<file path="src/rtl/rram_buf_pkg.sv">
// Shared types, default widths and sizing helpers for the RRAM page buffer.
package rram_buf_pkg;

  localparam int unsigned DEF_DATA_W = 32;
  localparam int unsigned DEF_IO_W   = 1;
  localparam int unsigned DEF_DEPTH  = 8;
  localparam int unsigned DEF_SYNC   = 1;

  typedef enum logic [1:0] {
    IDLE    = 2'd0,
    HOST_WR = 2'd1,
    HOST_RD = 2'd2
  } buf_state_t;

  // Host beats per buffer word.
  function automatic int unsigned beats(input int unsigned data_w, input int unsigned io_w);
    return data_w / io_w;
  endfunction

  // Counter width for n states, never narrower than one bit.
  function automatic int unsigned cnt_w(input int unsigned n);
    return (n > 1) ? $clog2(n) : 1;
  endfunction

endpackage

</file>
<file path="src/rtl/strobe_sync_edge.sv">
// Optional 2-FF synchroniser followed by a registered-history edge detector.
module strobe_sync_edge #(
  parameter int unsigned SYNC = 1
) (
  input  logic clk,
  input  logic rst_n,
  input  logic strobe,
  output logic rise_c,
  output logic fall_c
);

  logic s_c;
  logic s_d_q;

  if (SYNC != 0) begin : g_sync
    logic s1_q;
    logic s2_q;
    always_ff @(posedge clk or negedge rst_n) begin
      if (!rst_n) begin
        s1_q <= 1'b0;
        s2_q <= 1'b0;
      end else begin
        s1_q <= strobe;
        s2_q <= s1_q;
      end
    end
    assign s_c = s2_q;
  end else begin : g_nosync
    assign s_c = strobe;
  end

  always_ff @(posedge clk or negedge rst_n) begin
    if (!rst_n) s_d_q <= 1'b0;
    else        s_d_q <= s_c;
  end

  assign rise_c = s_c & ~s_d_q;
  assign fall_c = ~s_c & s_d_q;

endmodule

</file>
<file path="src/rtl/rram_page_buffer.sv">
// Page buffer between narrow host IO beats and the RRAM array engines.
module rram_page_buffer
  import rram_buf_pkg::*;
#(
  parameter int unsigned DATA_W = DEF_DATA_W,
  parameter int unsigned IO_W   = DEF_IO_W,
  parameter int unsigned DEPTH  = DEF_DEPTH,
  parameter int unsigned SYNC   = DEF_SYNC
) (
  input  logic                     clk,
  input  logic                     rst_n,
  input  logic                     ce,
  input  logic                     cle,
  input  logic                     ale,
  input  logic                     we,
  input  logic                     re,
  input  logic                     ctrl_we,
  input  logic                     ctrl_re,
  input  logic                     col_ld,
  input  logic [$clog2(DEPTH)-1:0] col_addr,
  input  logic [IO_W-1:0]          io_in,
  output logic [IO_W-1:0]          io_out,
  output logic                     io_oe,
  input  logic [$clog2(DEPTH)-1:0] arr_addr,
  input  logic                     arr_we,
  input  logic [DATA_W-1:0]        arr_wdata,
  output logic [DATA_W-1:0]        arr_rdata,
  output logic [$clog2(DEPTH):0]   word_cnt,
  output logic                     buf_full,
  output logic                     ovf_err
);

  localparam int unsigned BEATS = beats(DATA_W, IO_W);
  localparam int unsigned AW    = $clog2(DEPTH);
  localparam int unsigned CW    = AW + 1;
  localparam int unsigned BW    = cnt_w(BEATS);

  buf_state_t        state_q, state_d;
  logic [AW-1:0]     wr_ptr_q, wr_ptr_d;
  logic [AW-1:0]     rd_ptr_q, rd_ptr_d;
  logic [BW-1:0]     beat_cnt_q, beat_cnt_d;
  logic [DATA_W-1:0] shift_q, shift_d;
  logic [CW-1:0]     word_cnt_d;
  logic              buf_full_d, ovf_err_d, io_oe_d;
  logic [IO_W-1:0]   io_out_d;
  logic              host_commit_c;
  logic              wr_beat_c, rd_beat_c;
  logic              we_rise_c, we_fall_c, re_rise_c, re_fall_c;
  logic [DATA_W-1:0] rd_word_c;

  logic [DATA_W-1:0] mem [DEPTH];

  strobe_sync_edge #(.SYNC(SYNC)) u_we_edge (
    .clk    (clk),
    .rst_n  (rst_n),
    .strobe (we),
    .rise_c (we_rise_c),
    .fall_c (we_fall_c)
  );

  strobe_sync_edge #(.SYNC(SYNC)) u_re_edge (
    .clk    (clk),
    .rst_n  (rst_n),
    .strobe (re),
    .rise_c (re_rise_c),
    .fall_c (re_fall_c)
  );

  // Only the write-strobe rise and read-strobe fall carry meaning.
  logic unused_edges_c;
  assign unused_edges_c = we_fall_c | re_rise_c;

  assign arr_rdata = mem[arr_addr];
  assign rd_word_c = mem[rd_ptr_q];

  // Next-state logic; ce and conflicting controller modes both force IDLE.
  always_comb begin
    state_d = state_q;
    if (ce || (ctrl_we && ctrl_re)) begin
      state_d = IDLE;
    end else begin
      unique case (state_q)
        IDLE: begin
          if (ctrl_we)      state_d = HOST_WR;
          else if (ctrl_re) state_d = HOST_RD;
        end
        HOST_WR: if (!ctrl_we) state_d = IDLE;
        HOST_RD: if (!ctrl_re) state_d = IDLE;
        default: state_d = IDLE;
      endcase
    end
  end

  assign wr_beat_c = (state_q == HOST_WR) && ctrl_we && !ctrl_re && we_rise_c && !cle && !ale;
  assign rd_beat_c = (state_q == HOST_RD) && ctrl_re && !ctrl_we && re_fall_c;

  // Datapath next values; priority is ce, then col_ld, then beats.
  always_comb begin
    wr_ptr_d      = wr_ptr_q;
    rd_ptr_d      = rd_ptr_q;
    beat_cnt_d    = beat_cnt_q;
    shift_d       = shift_q;
    word_cnt_d    = word_cnt;
    ovf_err_d     = ovf_err;
    io_out_d      = io_out;
    io_oe_d       = (state_q == HOST_RD) && !ce;
    host_commit_c = 1'b0;
    if (ce) begin
      wr_ptr_d   = '0;
      rd_ptr_d   = '0;
      beat_cnt_d = '0;
      shift_d    = '0;
      word_cnt_d = '0;
      ovf_err_d  = 1'b0;
      io_out_d   = '0;
    end else begin
      if (col_ld) begin
        wr_ptr_d   = col_addr;
        rd_ptr_d   = col_addr;
        beat_cnt_d = '0;
      end else if (wr_beat_c) begin
        if (buf_full) begin
          ovf_err_d = 1'b1;
        end else begin
          shift_d = {io_in, shift_q[DATA_W-1:IO_W]};
          if (beat_cnt_q == BW'(BEATS - 1)) begin
            host_commit_c = 1'b1;
            wr_ptr_d      = wr_ptr_q + AW'(1);
            word_cnt_d    = word_cnt + CW'(1);
            beat_cnt_d    = '0;
          end else begin
            beat_cnt_d = beat_cnt_q + BW'(1);
          end
        end
      end else if (rd_beat_c) begin
        io_out_d = rd_word_c[32'(beat_cnt_q) * IO_W +: IO_W];
        if (beat_cnt_q == BW'(BEATS - 1)) begin
          rd_ptr_d   = rd_ptr_q + AW'(1);
          beat_cnt_d = '0;
        end else begin
          beat_cnt_d = beat_cnt_q + BW'(1);
        end
      end
      // Leaving write mode discards any partially assembled word.
      if (state_q == HOST_WR && state_d != HOST_WR) begin
        beat_cnt_d = '0;
        shift_d    = '0;
      end
    end
    buf_full_d = (word_cnt_d == CW'(DEPTH));
  end

  always_ff @(posedge clk or negedge rst_n) begin
    if (!rst_n) begin
      state_q    <= IDLE;
      wr_ptr_q   <= '0;
      rd_ptr_q   <= '0;
      beat_cnt_q <= '0;
      shift_q    <= '0;
      word_cnt   <= '0;
      buf_full   <= 1'b0;
      ovf_err    <= 1'b0;
      io_out     <= '0;
      io_oe      <= 1'b0;
    end else begin
      state_q    <= state_d;
      wr_ptr_q   <= wr_ptr_d;
      rd_ptr_q   <= rd_ptr_d;
      beat_cnt_q <= beat_cnt_d;
      shift_q    <= shift_d;
      word_cnt   <= word_cnt_d;
      buf_full   <= buf_full_d;
      ovf_err    <= ovf_err_d;
      io_out     <= io_out_d;
      io_oe      <= io_oe_d;
    end
  end

  // Storage keeps its contents across reset and ce; the array port is locked out during host writes.
  always_ff @(posedge clk) begin
    if (host_commit_c)
      mem[wr_ptr_q] <= shift_d;
    else if (arr_we && state_q != HOST_WR)
      mem[arr_addr] <= arr_wdata;
  end

endmodule

</file>
<file path="config.mk">
export PLATFORM = ihp-sg13g2
export DESIGN_NAME = rram_page_buffer
export DESIGN_NICKNAME = d
export VERILOG_FILES = /design/src/rtl/rram_buf_pkg.sv /design/src/rtl/strobe_sync_edge.sv /design/src/rtl/rram_page_buffer.sv
export SDC_FILE = /design/constraint.sdc
export NUM_CORES = 1
export LEC_CHECK = 0
export BUFFER_PORTS_ARGS = -buffer_cell sg13g2_buf_2
export CORE_MARGIN = 20
export CORE_UTILIZATION = 30
export CTS_BUF_LIST = sg13g2_buf_16
export DETAILED_ROUTE_END_ITERATION = 6
export GPL_TIMING_DRIVEN = 0
export MAX_ROUTING_LAYER = Metal4
export SYNTH_ARGS = -nofsm -noshare
export SYNTH_HDL_FRONTEND = slang
export SYNTH_SLANG_ARGS = --single-unit
</file>
<file path="constraint.sdc">
create_clock -name clk -period 4.66 [get_ports clk]
set_input_delay 1.398 -clock clk [delete_from_list [all_inputs] [get_ports clk]]
set_output_delay 1.398 -clock clk [all_outputs]
set_load 0.05 [all_outputs]
</file>
After elaboration in Yosys (flattened, before gate mapping)
Memories as Yosys holds them, arrays and structs flattened.
Cells that the tools add are included.
{ "classes": {"n_addsub": 4, "eq_ne": 11, "shift": 1, "mux": 54, "bitwise_logic": 4, "n_reduce_logical": 32} }
{ "op_table": {"columns": ["op", "n"], "rows": [
  ["$mux 32", 6],
  ["$mux 5", 7],
  ["$mux 3", 11],
  ["$reduce_or 32->1", 1],
  ["$shiftx 32x6->1", 1],
  ["$mux 4", 5],
  ["$mux 1", 19],
  ["$logic_and 1x1->1", 12],
  ["$reduce_and 3->1", 4],
  ["$mux 2", 5],
  ["$reduce_bool 3->1", 3],
  ["$add 3x1->3 const B", 2],
  ["$ne 3x3->1 const B", 2],
  ["$pmux 2 s3", 1],
  ["$reduce_bool 2->1", 3],
  ["$add 5x1->5 const B", 1],
  ["$eq 5x5->1 const B", 1],
  ["$logic_not 1->1", 5],
  ["$ne 5x4->1 const B", 1],
  ["$reduce_bool 5->1", 1],
  ["$add 4x1->4 const B", 1],
  ["$eq 4x4->1 const B", 1],
  ["$ne 2x1->1 const B", 2],
  ["$ne 2x2->1 const B", 2],
  ["7 further kinds", 9]
]} }
{ "word_totals": {"register_bits": 59, "ram_bits": 256, "inputBits": 50, "output_inout_bits": 40, "mem_count": 1} }
{ "memory_table": {"columns": ["name", "words", "width", "rd", "rd_clocked_by_memory_dff", "wr", "line", "source"], "rows": [
  ["mem", 8, 32, 2, 0, 1, "rram_page_buffer.sv:51", "logic [DATA_W-1:0] mem [DEPTH];"]
]} }

Depth between registers and ports, before layout
Gate-level depths: netlist (run 1).
{ "depth": {"word_depth": 13, "mapped_depth": 12, "ltp_nobuf": 7} }

Cells and area by module
From an unflattened synthesis (run 1), not the netlist that was laid out.
{ "hier_totals": {"hier_cells": 1566, "area_unflattened_um2": 33112.2} }
{ "modules_own_cells": {"columns": ["module", "n_inst", "cells_per_inst", "area_each_um2", "seq_area_each_um2"], "rows": [
  ["rram_page_buffer", 1, 1556, 32781.9, 15137.5],
  ["strobe_sync_edge", 2, 5, 165.1, 147.0]
]} }

Worst setup path after synthesis (run 1)
No wires, ideal clock.
{ "synth_path": {"path_kind": "in2out", "startpoint": "in arr_addr[2]", "endpoint": "out arr_rdata[0]", "arrival_ns": 2.496, "t_required_ns": 3.262, "path_slack_ns": 0.766, "cell_stages": 5, "path_buffers": 3, "cell_sequence": "buf_1 -> buf_1 -> buf_2 -> mux4_1 -> mux2_1"} }
{ "synth_via": {"elab_chain_len": 1} }
{ "synth_rtl": {"columns": ["item", "line", "source"], "rows": [
  ["start: declaration", "rram_page_buffer.sv:24", "input logic [$clog2(DEPTH)-1:0] arr_addr,"],
  ["$mem_v2 8x32", null, null],
  ["end: declaration", "rram_page_buffer.sv:27", "output logic [DATA_W-1:0] arr_rdata,"]
]} }
Every way passes these cells.

Final worst setup path (run 1)
{ "layout_path": {"startpoint": "in arr_addr[0]", "endpoint": "out arr_rdata[13]"} }
Same word-level chain as after synthesis.

==> summary.md, run 1 <==
| Metric | Value |
|---|---|
| Fin crit share | `0.9823` |
| Starting Density | `0.3037` |
| Register area share after synthesis | `0.4881` |
| Initial antenna violation count | `1` |
| Io pins | `90` |
| Metal4 Track Usage GR | `0.003697` |
| Row Count | `85` |
| Total track usage | `0.1161` |
| Clock H-tree levels | `3` |
| Cts bufs inserted | `49` |
| PwrDens | `between 200 and 250 nW/um2` |
| Area contributors post-synth | `dfrbpq_1 (49%), mux4_1 (14%), o21ai_1 (7.2%)` |
| Complex-gate fraction of the synthesized area | `0.1166` |
| Metal3 GRT Util | `0.1323` |
| Yosys cell types | `37` |
| Lkg Pwr | `approximately 4400 nW` |
| Worst R2R Start | `rd_ptr_q[0]` |
| Fin nets | `about 2100` |
| Largest family of logic cells by synthesized area | `multiplexers` |
| Die Height | `364.6 um` |
| Measured slew at the worst slew-check pin | `582.1 ps` |
| Setup crit end kind | `output pin` |
| Worst IR Drop VDD | `6.358 mV` |
| Fin util | `0.3598` |
| Max Slew Vio Count | `0` |
| Root buf cell | `buf_16` |
| Fin Hold WS | `between 150 and 200 ps` |
| Full die area | `between 100000 and 150000 um2` |
| DR iter-0 viols | `between 1000 and 1500` |
| Post-synth top area share | `0.4881` |
| Grt ovf | `0` |
| Cells after Synth | `around 1600` |
| Final min period | `around 4600 ps` |
| Critical path peak fanout | `8` |
| CTS tree | `built` |
| Critical path launch point type | `input pin` |
| Final Hold Violating Endpoints | `0` |
| Post-Syn Area | `between 30000 and 40000 um2` |
| Largest net degree at the start of global routing | `9` |
| Post-DR wirelength/cell | `~42 um` |
| Top cells by count, synth | `dfrbpq_1 (315), o21ai_1 (251), nand2_1 (227), mux4_1 (119), a21oi_1 (110)` |
| Detailed placement HPWL | `just under 70 mm` |
| Syn avg cell area | `20.02 um2` |
| Die X | `about 360 um` |
| Xor and xnor fraction of the mapped netlist area | `0.004132` |
| DRT Pass-1 Iters | `5` |
| CP Data Arrival Time | `approximately 3200 ps` |
| Post-route insts no fill | `between 2000 and 2500` |
| DRC | `0` |
| Final setup fails | `0` |
| CP required | `about 3300 ps` |
| Mux contribution to synthesized area | `0.1715` |
| Total number of vias | `roughly 14000` |
| Routed length on Metal2 | `44.19 mm` |
| Main synth FF type | `dfrbpq_1` |
| Crit path to | `arr_rdata[13]` |
| RSZ-0062 raised after global routing | `no` |
| Metal4 WL | `4.889 mm` |
| Final wirelength | `a little under 90 mm` |
| First-pass GRT wire length | `about 120 mm` |
| Core area | `104100 um2` |
| Most Crowded Layer GR | `Metal2` |
| Largest area contributor in the netlist | `dfrbpq_1` |
| Max Fclk | `between 0.2 and 0.25 GHz` |
| CTS max path bufs | `3` |
| Crit path from | `arr_addr[0]` |
| Setup TNS | `0 ps` |
| Worst Skew | `5.751 ps` |
| Reg2reg end | `io_out` |
| Number of global-route vias before repair | `14410` |
| Postcts setup bufs | `0` |
| Worst min path class | `flip-flop to flip-flop` |
| Port Buffers | `84` |
| # hold bufs at CTS | `0` |
| Placed Cells | `just over 2000` |
| Worst reg2reg path depth | `12` |
| Area grow syn2layout | `18.46%` |
| Reg clk slew, reported paths | `20 ps` |
| Final GP Congestion | `around 0.59` |
| Global Route Metal2 Usage | `0.2082` |
| #FFs+latches synth | `~320` |
| Clock latency on the worst-skew pair | `~270 ps` |
| Filler cell count | `between 6000 and 7000` |
| Count leader, synth | `dfrbpq_1` |
| Worst slew margin | `0.7679` |
| Max-fanout violation count | `0` |
| Yosys warns | `1` |
| Via density | `between 6 and 7` |
| Share of cells above drive strength 1 | `0.1573` |
| CTS sink cnt | `between 300 and 400` |
| Status | `complete, no violations` |
| R2R Setup Slk | `1690 ps` |
| Max cap viols | `0` |
| Tapcell Cnt | `0` |
| Setup CP Type | `input pin to output pin` |
| Metal3 Wirelength | `between 30 and 40 mm` |
| Routed Antenna Nets | `0` |
| Simple-gate share of the synthesized area | `0.1333` |
## timing repair
action                                  CTS  global route
endpoints found under the hold margin     0             0
endpoints found under the setup margin   15             0
resized for setup                         4             0
## how the worst min path moves through the flow
stage | startpoint | endpoint | slack (ps) | depth (start not counted)
floorplan | u_re_edge.g_sync.s1_q | u_re_edge.g_sync.s2_q | 180 | 0
global placement | u_we_edge.g_sync.s1_q | u_we_edge.g_sync.s2_q | 190 | 0
detailed placement | u_we_edge.g_sync.s1_q | u_we_edge.g_sync.s2_q | 190 | 0
CTS | u_re_edge.g_sync.s1_q | u_re_edge.g_sync.s2_q | 190 | 0
global route | u_re_edge.g_sync.s1_q | u_re_edge.g_sync.s2_q | 190 | 0
finish | u_re_edge.g_sync.s1_q | u_re_edge.g_sync.s2_q | 190 | 0
## sequential cells by signal, indices dropped and copies added, names as in the netlist, 2 cells and up
name        count
beat_cnt_q      5
mem           256
rd_ptr_q        3
shift_q        32
state_q         2
word_cnt        4
wr_ptr_q        3
## where the power goes
part / switching (mW) / internal, mW / total (mW)
clock network: 0.831 / 1.56 / 2.40
logic: 0.652 / 0.567 / 1.22
registers: 0.227 / 4.25 / 4.47
## stage by stage
step                      area (um2)  setup WS [ps]  power [mW]
after floorplan                33470          765.6       5.279
final                          37450          82.26       8.090
after CTS                      37450          102.2       8.078
after detailed placement       35170         -97.87       5.708
after global placement         34230          319.5       5.632
after global routing           37450          33.25       8.301
## worst max-delay path: stages
cell and delay, ps:
buf_1 170, buf_1 170, buf_1 250, buf_1 230, buf_1 390, mux4_1 220, mux2_1 190, buf_2 170
## kinds of logic (layout without fill, tap and decap cells)
family / count (synthesis) / in the layout
AOI/OAI and AO/OA: 393 / 393
muxes: 168 / 168
and+or+nand+nor: 501 / 501
buffers and inverters: 192 / 456
DFF: 315 / 315
xor gates and xnor gates: 9 / 9
other: 1 / 257
## metal layers
metal,vias to the layer above,part of all wire
Metal5,-,0
Metal2,6834,0.51
Metal1,6740,-
Metal4,0,0.056
Metal3,548,0.44
## layout by cell type (no fill, tap or decap), types with 40 or more instances in the layout
cell	instances
buf_16	69
mux2_1	49
and2_1	40
a21oi_1	110
o21ai_1	251
tiehi	256
buf_1	180
nand2b_1	49
nand2_2	59
nor2_1	54
nand2_1	227
mux4_1	119
dfrbpq_1	315
buf_2	147
## layout make-up
class / instances / area [um2] / area share
Tie cell: 256 / 1858 / 0.04961
Multi-Input combinational cell: 1071 / 13450 / 0.3592
Sequential cell: 315 / 15430 / 0.4120
Antenna cell: 1 / 5.443 / 0.0001453
Timing Repair Buffer: 214 / 1713 / 0.04573
Clock buffer: 50 / 2268 / 0.06056
Buffer: 180 / 2658 / 0.07097
Inverter: 12 / 65.32 / 0.001744
No activity file was read; power rests on OpenSTA's default activity.
==> inputs of run 2 (changes only) <==
Settings changed: CTS_BUF_LIST sg13g2_buf_16 to sg13g2_buf_2 sg13g2_buf_4 sg13g2_buf_8.
==> summary.md, run 2 (synthesized netlist as in run 1, its figures left out) <==
| Metric | Value |
|---|---|
| Max Fclk | `approximately 0.22 GHz` |
| PwrDens | `about 200 nW/um2` |
| R2R Setup Slk | `1670 ps` |
| Critical path peak fanout | `8` |
| Routed length on Metal2 | `44.33 mm` |
| Routed Antenna Nets | `0` |
| Total number of vias | `14150` |
| Worst slew margin | `0.7573` |
| Final Hold Violating Endpoints | `0` |
| Cell Area, Placed | `35170 um2` |
| Setup CP Type | `input pin to output pin` |
| Cts bufs inserted | `49` |
| Initial antenna violation count | `1` |
| Starting Density | `0.3037` |
| Clock latency on the worst-skew pair | `approximately 300 ps` |
| Full die area | `around 130000 um2` |
| Largest net degree at the start of global routing | `9` |
| Total track usage | `0.1155` |
| Final setup fails | `0` |
| Number of global-route vias before repair | `14400` |
| Row Count | `85` |
| Post-DR wirelength/cell | `around 41 um` |
| DRC | `0` |
| CP Data Arrival Time | `3190 ps` |
| Design area | `around 36000 um2` |
| CP required | `3260 ps` |
| DRT Pass-1 Iters | `5` |
| Metal4 WL | `around 4.5 mm` |
| CTS max path bufs | `3` |
| Most flops, register | `mem` |
| Worst min path class | `flip-flop to flip-flop` |
| Largest register FFs | `around 260` |
| Max Slew Vio Count | `0` |
| DR iter-0 viols | `approximately 950` |
| Share of cells above drive strength 1 | `0.1572` |
| Fin crit share | `0.9849` |
| Setup crit end kind | `output pin` |
| Area grow syn2layout | `15.00%` |
| CTS tree | `built` |
| Metal3 Wirelength | `approximately 38 mm` |
| Grt ovf | `0` |
| CTS sink cnt | `315` |
| Io pins | `90` |
| Worst IR Drop VDD | `approximately 3.3 mV` |
| Final min period | `between 4000 and 5000 ps` |
| Critical path launch point type | `input pin` |
| Max-fanout violation count | `0` |
| Most common cell after layout, fill and taps aside | `dfrbpq_1` |
| Setup TNS | `0 ps` |
| Die Height | `~360 um` |
| Die X | `approximately 360 um` |
| Port Buffers | `84` |
| Core area | `~100000 um2` |
| Root buf cell | `buf_8` |
| Fin Hold WS | `196.4 ps` |
| First-pass GRT wire length | `roughly 120 mm` |
| Postcts setup bufs | `0` |
| Most frequent cells in the layout | `dfrbpq_1 (315), tiehi (256), o21ai_1 (251)` |
| Top layer in use | `Metal4` |
| Max cap viols | `0` |
| RSZ-0062 raised after global routing | `no` |
| Tapcell Cnt | `0` |
| Worst Skew | `roughly 11 ps` |
| Filler cell count | `around 6600` |
| Largest registers | `mem x256, shift_q x32, beat_cnt_q x5` |
| Fin nets | `between 2000 and 2500` |
| Lkg Pwr | `4439 nW` |
| Final wirelength | `between 80 and 90 mm` |
| Via density | `~6.7` |
| Detailed placement HPWL | `about 70 mm` |
| Reg clk slew, reported paths | `30 ps` |
| Clock H-tree levels | `3` |
| Status | `complete, no violations` |
| Final GP Congestion | `slightly below 0.6` |
| Measured slew at the worst slew-check pin | `slightly above 600 ps` |
[run 2: cell types whose count changed in the layout (fill, tap and decap cells not counted)]
cell    delta
inv_4      +1
buf_16    -50
buf_8     +49
inv_1      +1
[run 2: routing by layer]
metal	vias to the layer above	GRT usage
Metal1	6730	-
Metal2	6908	0.2069
Metal3	513	0.1322
Metal4	0	0.003123
Metal5	-	-
[run 2: worst paths after layout]
| path | from | endpoint | cells after the start |
|---|---|---|---|
| min reg2reg | u_re_edge.g_sync.s1_q | u_re_edge.g_sync.s2_q | 0 |
| max reg2reg | rd_ptr_q[0] | io_out | 12 |
| min | u_re_edge.g_sync.s1_q | u_re_edge.g_sync.s2_q | 0 |
| max in group asynchronous | rst_n | u_re_edge.g_sync.s2_q | 4 |
| max | arr_addr[0] | arr_rdata[13] | 8 |
| min in group asynchronous | rst_n | rd_ptr_q[1] | 2 |
[run 2: worst max-delay path, stage by stage]
cell,delay (ps)
buf_1,170
buf_1,170
buf_1,250
buf_1,230
buf_1,390
mux4_1,220
mux2_1,190
buf_2,170
[run 2: metrics by stage]
stage / util / power, mW / setup WS [ps] / cells
after detailed placement: 0.3379 / 5.708 / -97.87 / 2048
after global routing: 0.3492 / 7.377 / 33.84 / 2100
after CTS: 0.3492 / 7.151 / 102.2 / 2099
final: 0.3492 / 7.174 / 70.52 / 2100
after floorplan: - / 5.279 / 765.6 / 1834
after global placement: 0.3288 / 5.632 / 319.5 / 1918
[run 2: final cells by class]
| type | instances | area (um2) | area share |
|---|---|---|---|
| Antenna cell | 1 | 5.443 | 0.0001497 |
| Clock inverter | 2 | 16.33 | 0.0004491 |
| Sequential cell | 315 | 15430 | 0.4244 |
| Clock buffer | 49 | 1156 | 0.03179 |
| Buffer | 180 | 2658 | 0.07311 |
| Inverter | 12 | 65.32 | 0.001797 |
| Tie cell | 256 | 1858 | 0.05110 |
| Timing Repair Buffer | 214 | 1713 | 0.04711 |
| Multi-Input combinational cell | 1071 | 13450 | 0.3700 |
[run 2: what timing repair did]
item,CTS,global route
setup endpoints to repair,15,0
resized for setup,4,0
hold buffers,0,0
endpoints found under the hold margin,0,0
[run 2: report_power, final]
group          switching [mW]  internal [mW]
Clock                   0.704          0.779
Sequential              0.227           4.24
Combinational           0.653          0.567
==> inputs of run 3 (changes only) <==
Settings changed: CORE_ASPECT_RATIO from default to 1.1.
==> summary.md, run 3 (synthesized netlist as in run 1, its figures left out) <==
| Metric | Value |
|---|---|
| Lkg Pwr | `4437 nW` |
| Final min period | `about 4500 ps` |
| Clock latency on the worst-skew pair | `between 300 and 400 ps` |
| Pre-CTS WS | `-92.10 ps` |
| Status | `complete, no violations` |
| Max Slew Vio Count | `0` |
| Via density | `~6.9` |
| Reg clk slew, reported paths | `approximately 30 ps` |
| Critical path peak fanout | `8` |
| Most frequent cells in the layout | `dfrbpq_1 (315), tiehi (256), o21ai_1 (251)` |
| Buf/Inv on CP | `6` |
| Number of global-route vias before repair | `around 14000` |
| Cts bufs inserted | `49` |
| Design area | `roughly 36000 um2` |
| Initial antenna violation count | `0` |
| Cell Area, Placed | `between 30000 and 40000 um2` |
| Worst path top cell family by delay | `buffers and inverters` |
| CP Data Arrival Time | `3150 ps` |
| Starting Density | `0.3040` |
| Most flops, register | `mem` |
| First-pass GRT wire length | `123.3 mm` |
| Final GP Congestion | `around 0.61` |
| Post-DR wirelength/cell | `just over 40 um` |
| Largest register FFs | `256` |
| Fin crit share | `0.9759` |
| Max Fclk | `about 0.22 GHz` |
| CTS tree | `built` |
| Filler cell count | `6535` |
| DRT Pass-1 Iters | `5` |
| Total track usage | `0.1162` |
| Final Hold Violating Endpoints | `0` |
| Tapcell Cnt | `0` |
| CTS sink cnt | `315` |
| N_diodes | `0` |
| Total number of vias | `between 10000 and 15000` |
| Worst slew margin | `0.7503` |
| Measured slew at the worst slew-check pin | `around 630 ps` |
| Share of cells above drive strength 1 | `0.1571` |
| Area grow syn2layout | `15.00%` |
| DR iter-0 viols | `around 1100` |
| Multi-input logic area | `roughly 13000 um2` |
| CP required | `3260 ps` |
| Total Power | `around 7 mW` |
| Io pins | `90` |
| Most common cell after layout, fill and taps aside | `dfrbpq_1` |
| Worst IR Drop VDD | `roughly 2.9 mV` |
| Max cap viols | `0` |
| Full die area | `around 130000 um2` |
| FF+latch area | `about 15000 um2` |
| Critical path launch point type | `input pin` |
| RSZ-0062 raised after global routing | `no` |
| Port Buffers | `84` |
| Largest stage delay, worst path | `around 300 ps` |
| Worst path cell trace | `buf_1 -> buf_1 -> buf_1 -> buf_2 -> buf_2 -> mux4_1 -> mux2_1 -> buf_2` |
| Max-fanout violation count | `0` |
| Row Count | `between 80 and 90` |
| Worst min path class | `flip-flop to flip-flop` |
| Setup WS post-layout | `112.5 ps` |
| Worst Skew | `8.359 ps` |
| Detailed placement HPWL | `between 60 and 70 mm` |
| Core area | `about 100000 um2` |
| Largest net degree at the start of global routing | `9` |
| Final wirelength | `87.02 mm` |
| Largest registers | `mem x256, shift_q x32, beat_cnt_q x5` |
| CTS max path bufs | `3` |
| Die X | `roughly 350 um` |
| Die Height | `around 380 um` |
| Fin nets | `2150` |
| Final setup fails | `0` |
| Routed Antenna Nets | `0` |
| DRC | `0` |
| Setup CP Type | `input pin to output pin` |
| Clock H-tree levels | `3` |
| Grt ovf | `0` |
| CP max stage cell | `buf_1` |
| Root buf cell | `buf_8` |
| PwrDens | `slightly below 200 nW/um2` |
| Setup crit end kind | `output pin` |
run 3: worst reg2reg max path: stages, from the launching register on:
cell	delay [ps]
dfrbpq_1	180
buf_2	150
buf_2	170
buf_1	420
buf_2	240
buf_1	350
buf_2	240
buf_1	300
mux2_1	260
a221oi_1	150
a22oi_1	130
o21ai_1	110
o21ai_1	80
run 3: area by class of cell:
type                            count  area share
Buffer                            180     0.07311
Clock buffer                       49     0.03179
Clock inverter                      2   0.0004491
Inverter                           12    0.001796
Multi-Input combinational cell   1071      0.3700
Sequential cell                   315      0.4244
Tie cell                          256     0.05110
Timing Repair Buffer              215     0.04731
run 3: path summary, 6_finish.rpt:
check | start | to | slack (ps) | cells past startpoint
min in group asynchronous | rst_n | shift_q[3] | 1580 | 3
min | u_we_edge.g_sync.s1_q | u_we_edge.g_sync.s2_q | 200 | 0
max reg2reg | rd_ptr_q[0] | io_out | 1770 | 12
min reg2reg | u_we_edge.g_sync.s1_q | u_we_edge.g_sync.s2_q | 200 | 0
max | arr_addr[2] | arr_rdata[21] | 110 | 8
max in group asynchronous | rst_n | shift_q[17] | 2600 | 5
run 3: what timing repair did:
item                       CTS  global route
hold buffers                 0             0
pin swaps                    0             0
gates resized for setup      3             1
cloned                       0             0
setup endpoints to repair   17             8
setup buffers                0             0
run 3: power by group:
part / switching (mW) / total (mW) / internal, mW
logic: 0.659 / 1.23 / 0.568
registers: 0.227 / 4.47 / 4.24
clock network: 0.706 / 1.49 / 0.779
run 3: through the flow:
stage / std cells / utilization / setup TNS (ps) / hold WS (ps)
2_1_floorplan: 1834 / - / 0 / 183.6
3_3_place_gp: 1918 / 0.3291 / 0 / 189.7
3_5_place_dp: 2049 / 0.3383 / -369.8 / 189.0
4_1_cts: 2100 / 0.3496 / 0 / 199.1
5_1_grt: 2100 / 0.3496 / 0 / 203.9
6_report: 2100 / 0.3496 / 0 / 197.6
run 3: routing by layer:
metal	track usage	vias up	wire length [um]
Metal5	-	-	0
Metal1	-	6742	-
Metal2	0.2062	6996	41980
Metal4	0.003904	0	6040
Metal3	0.1338	675	38990
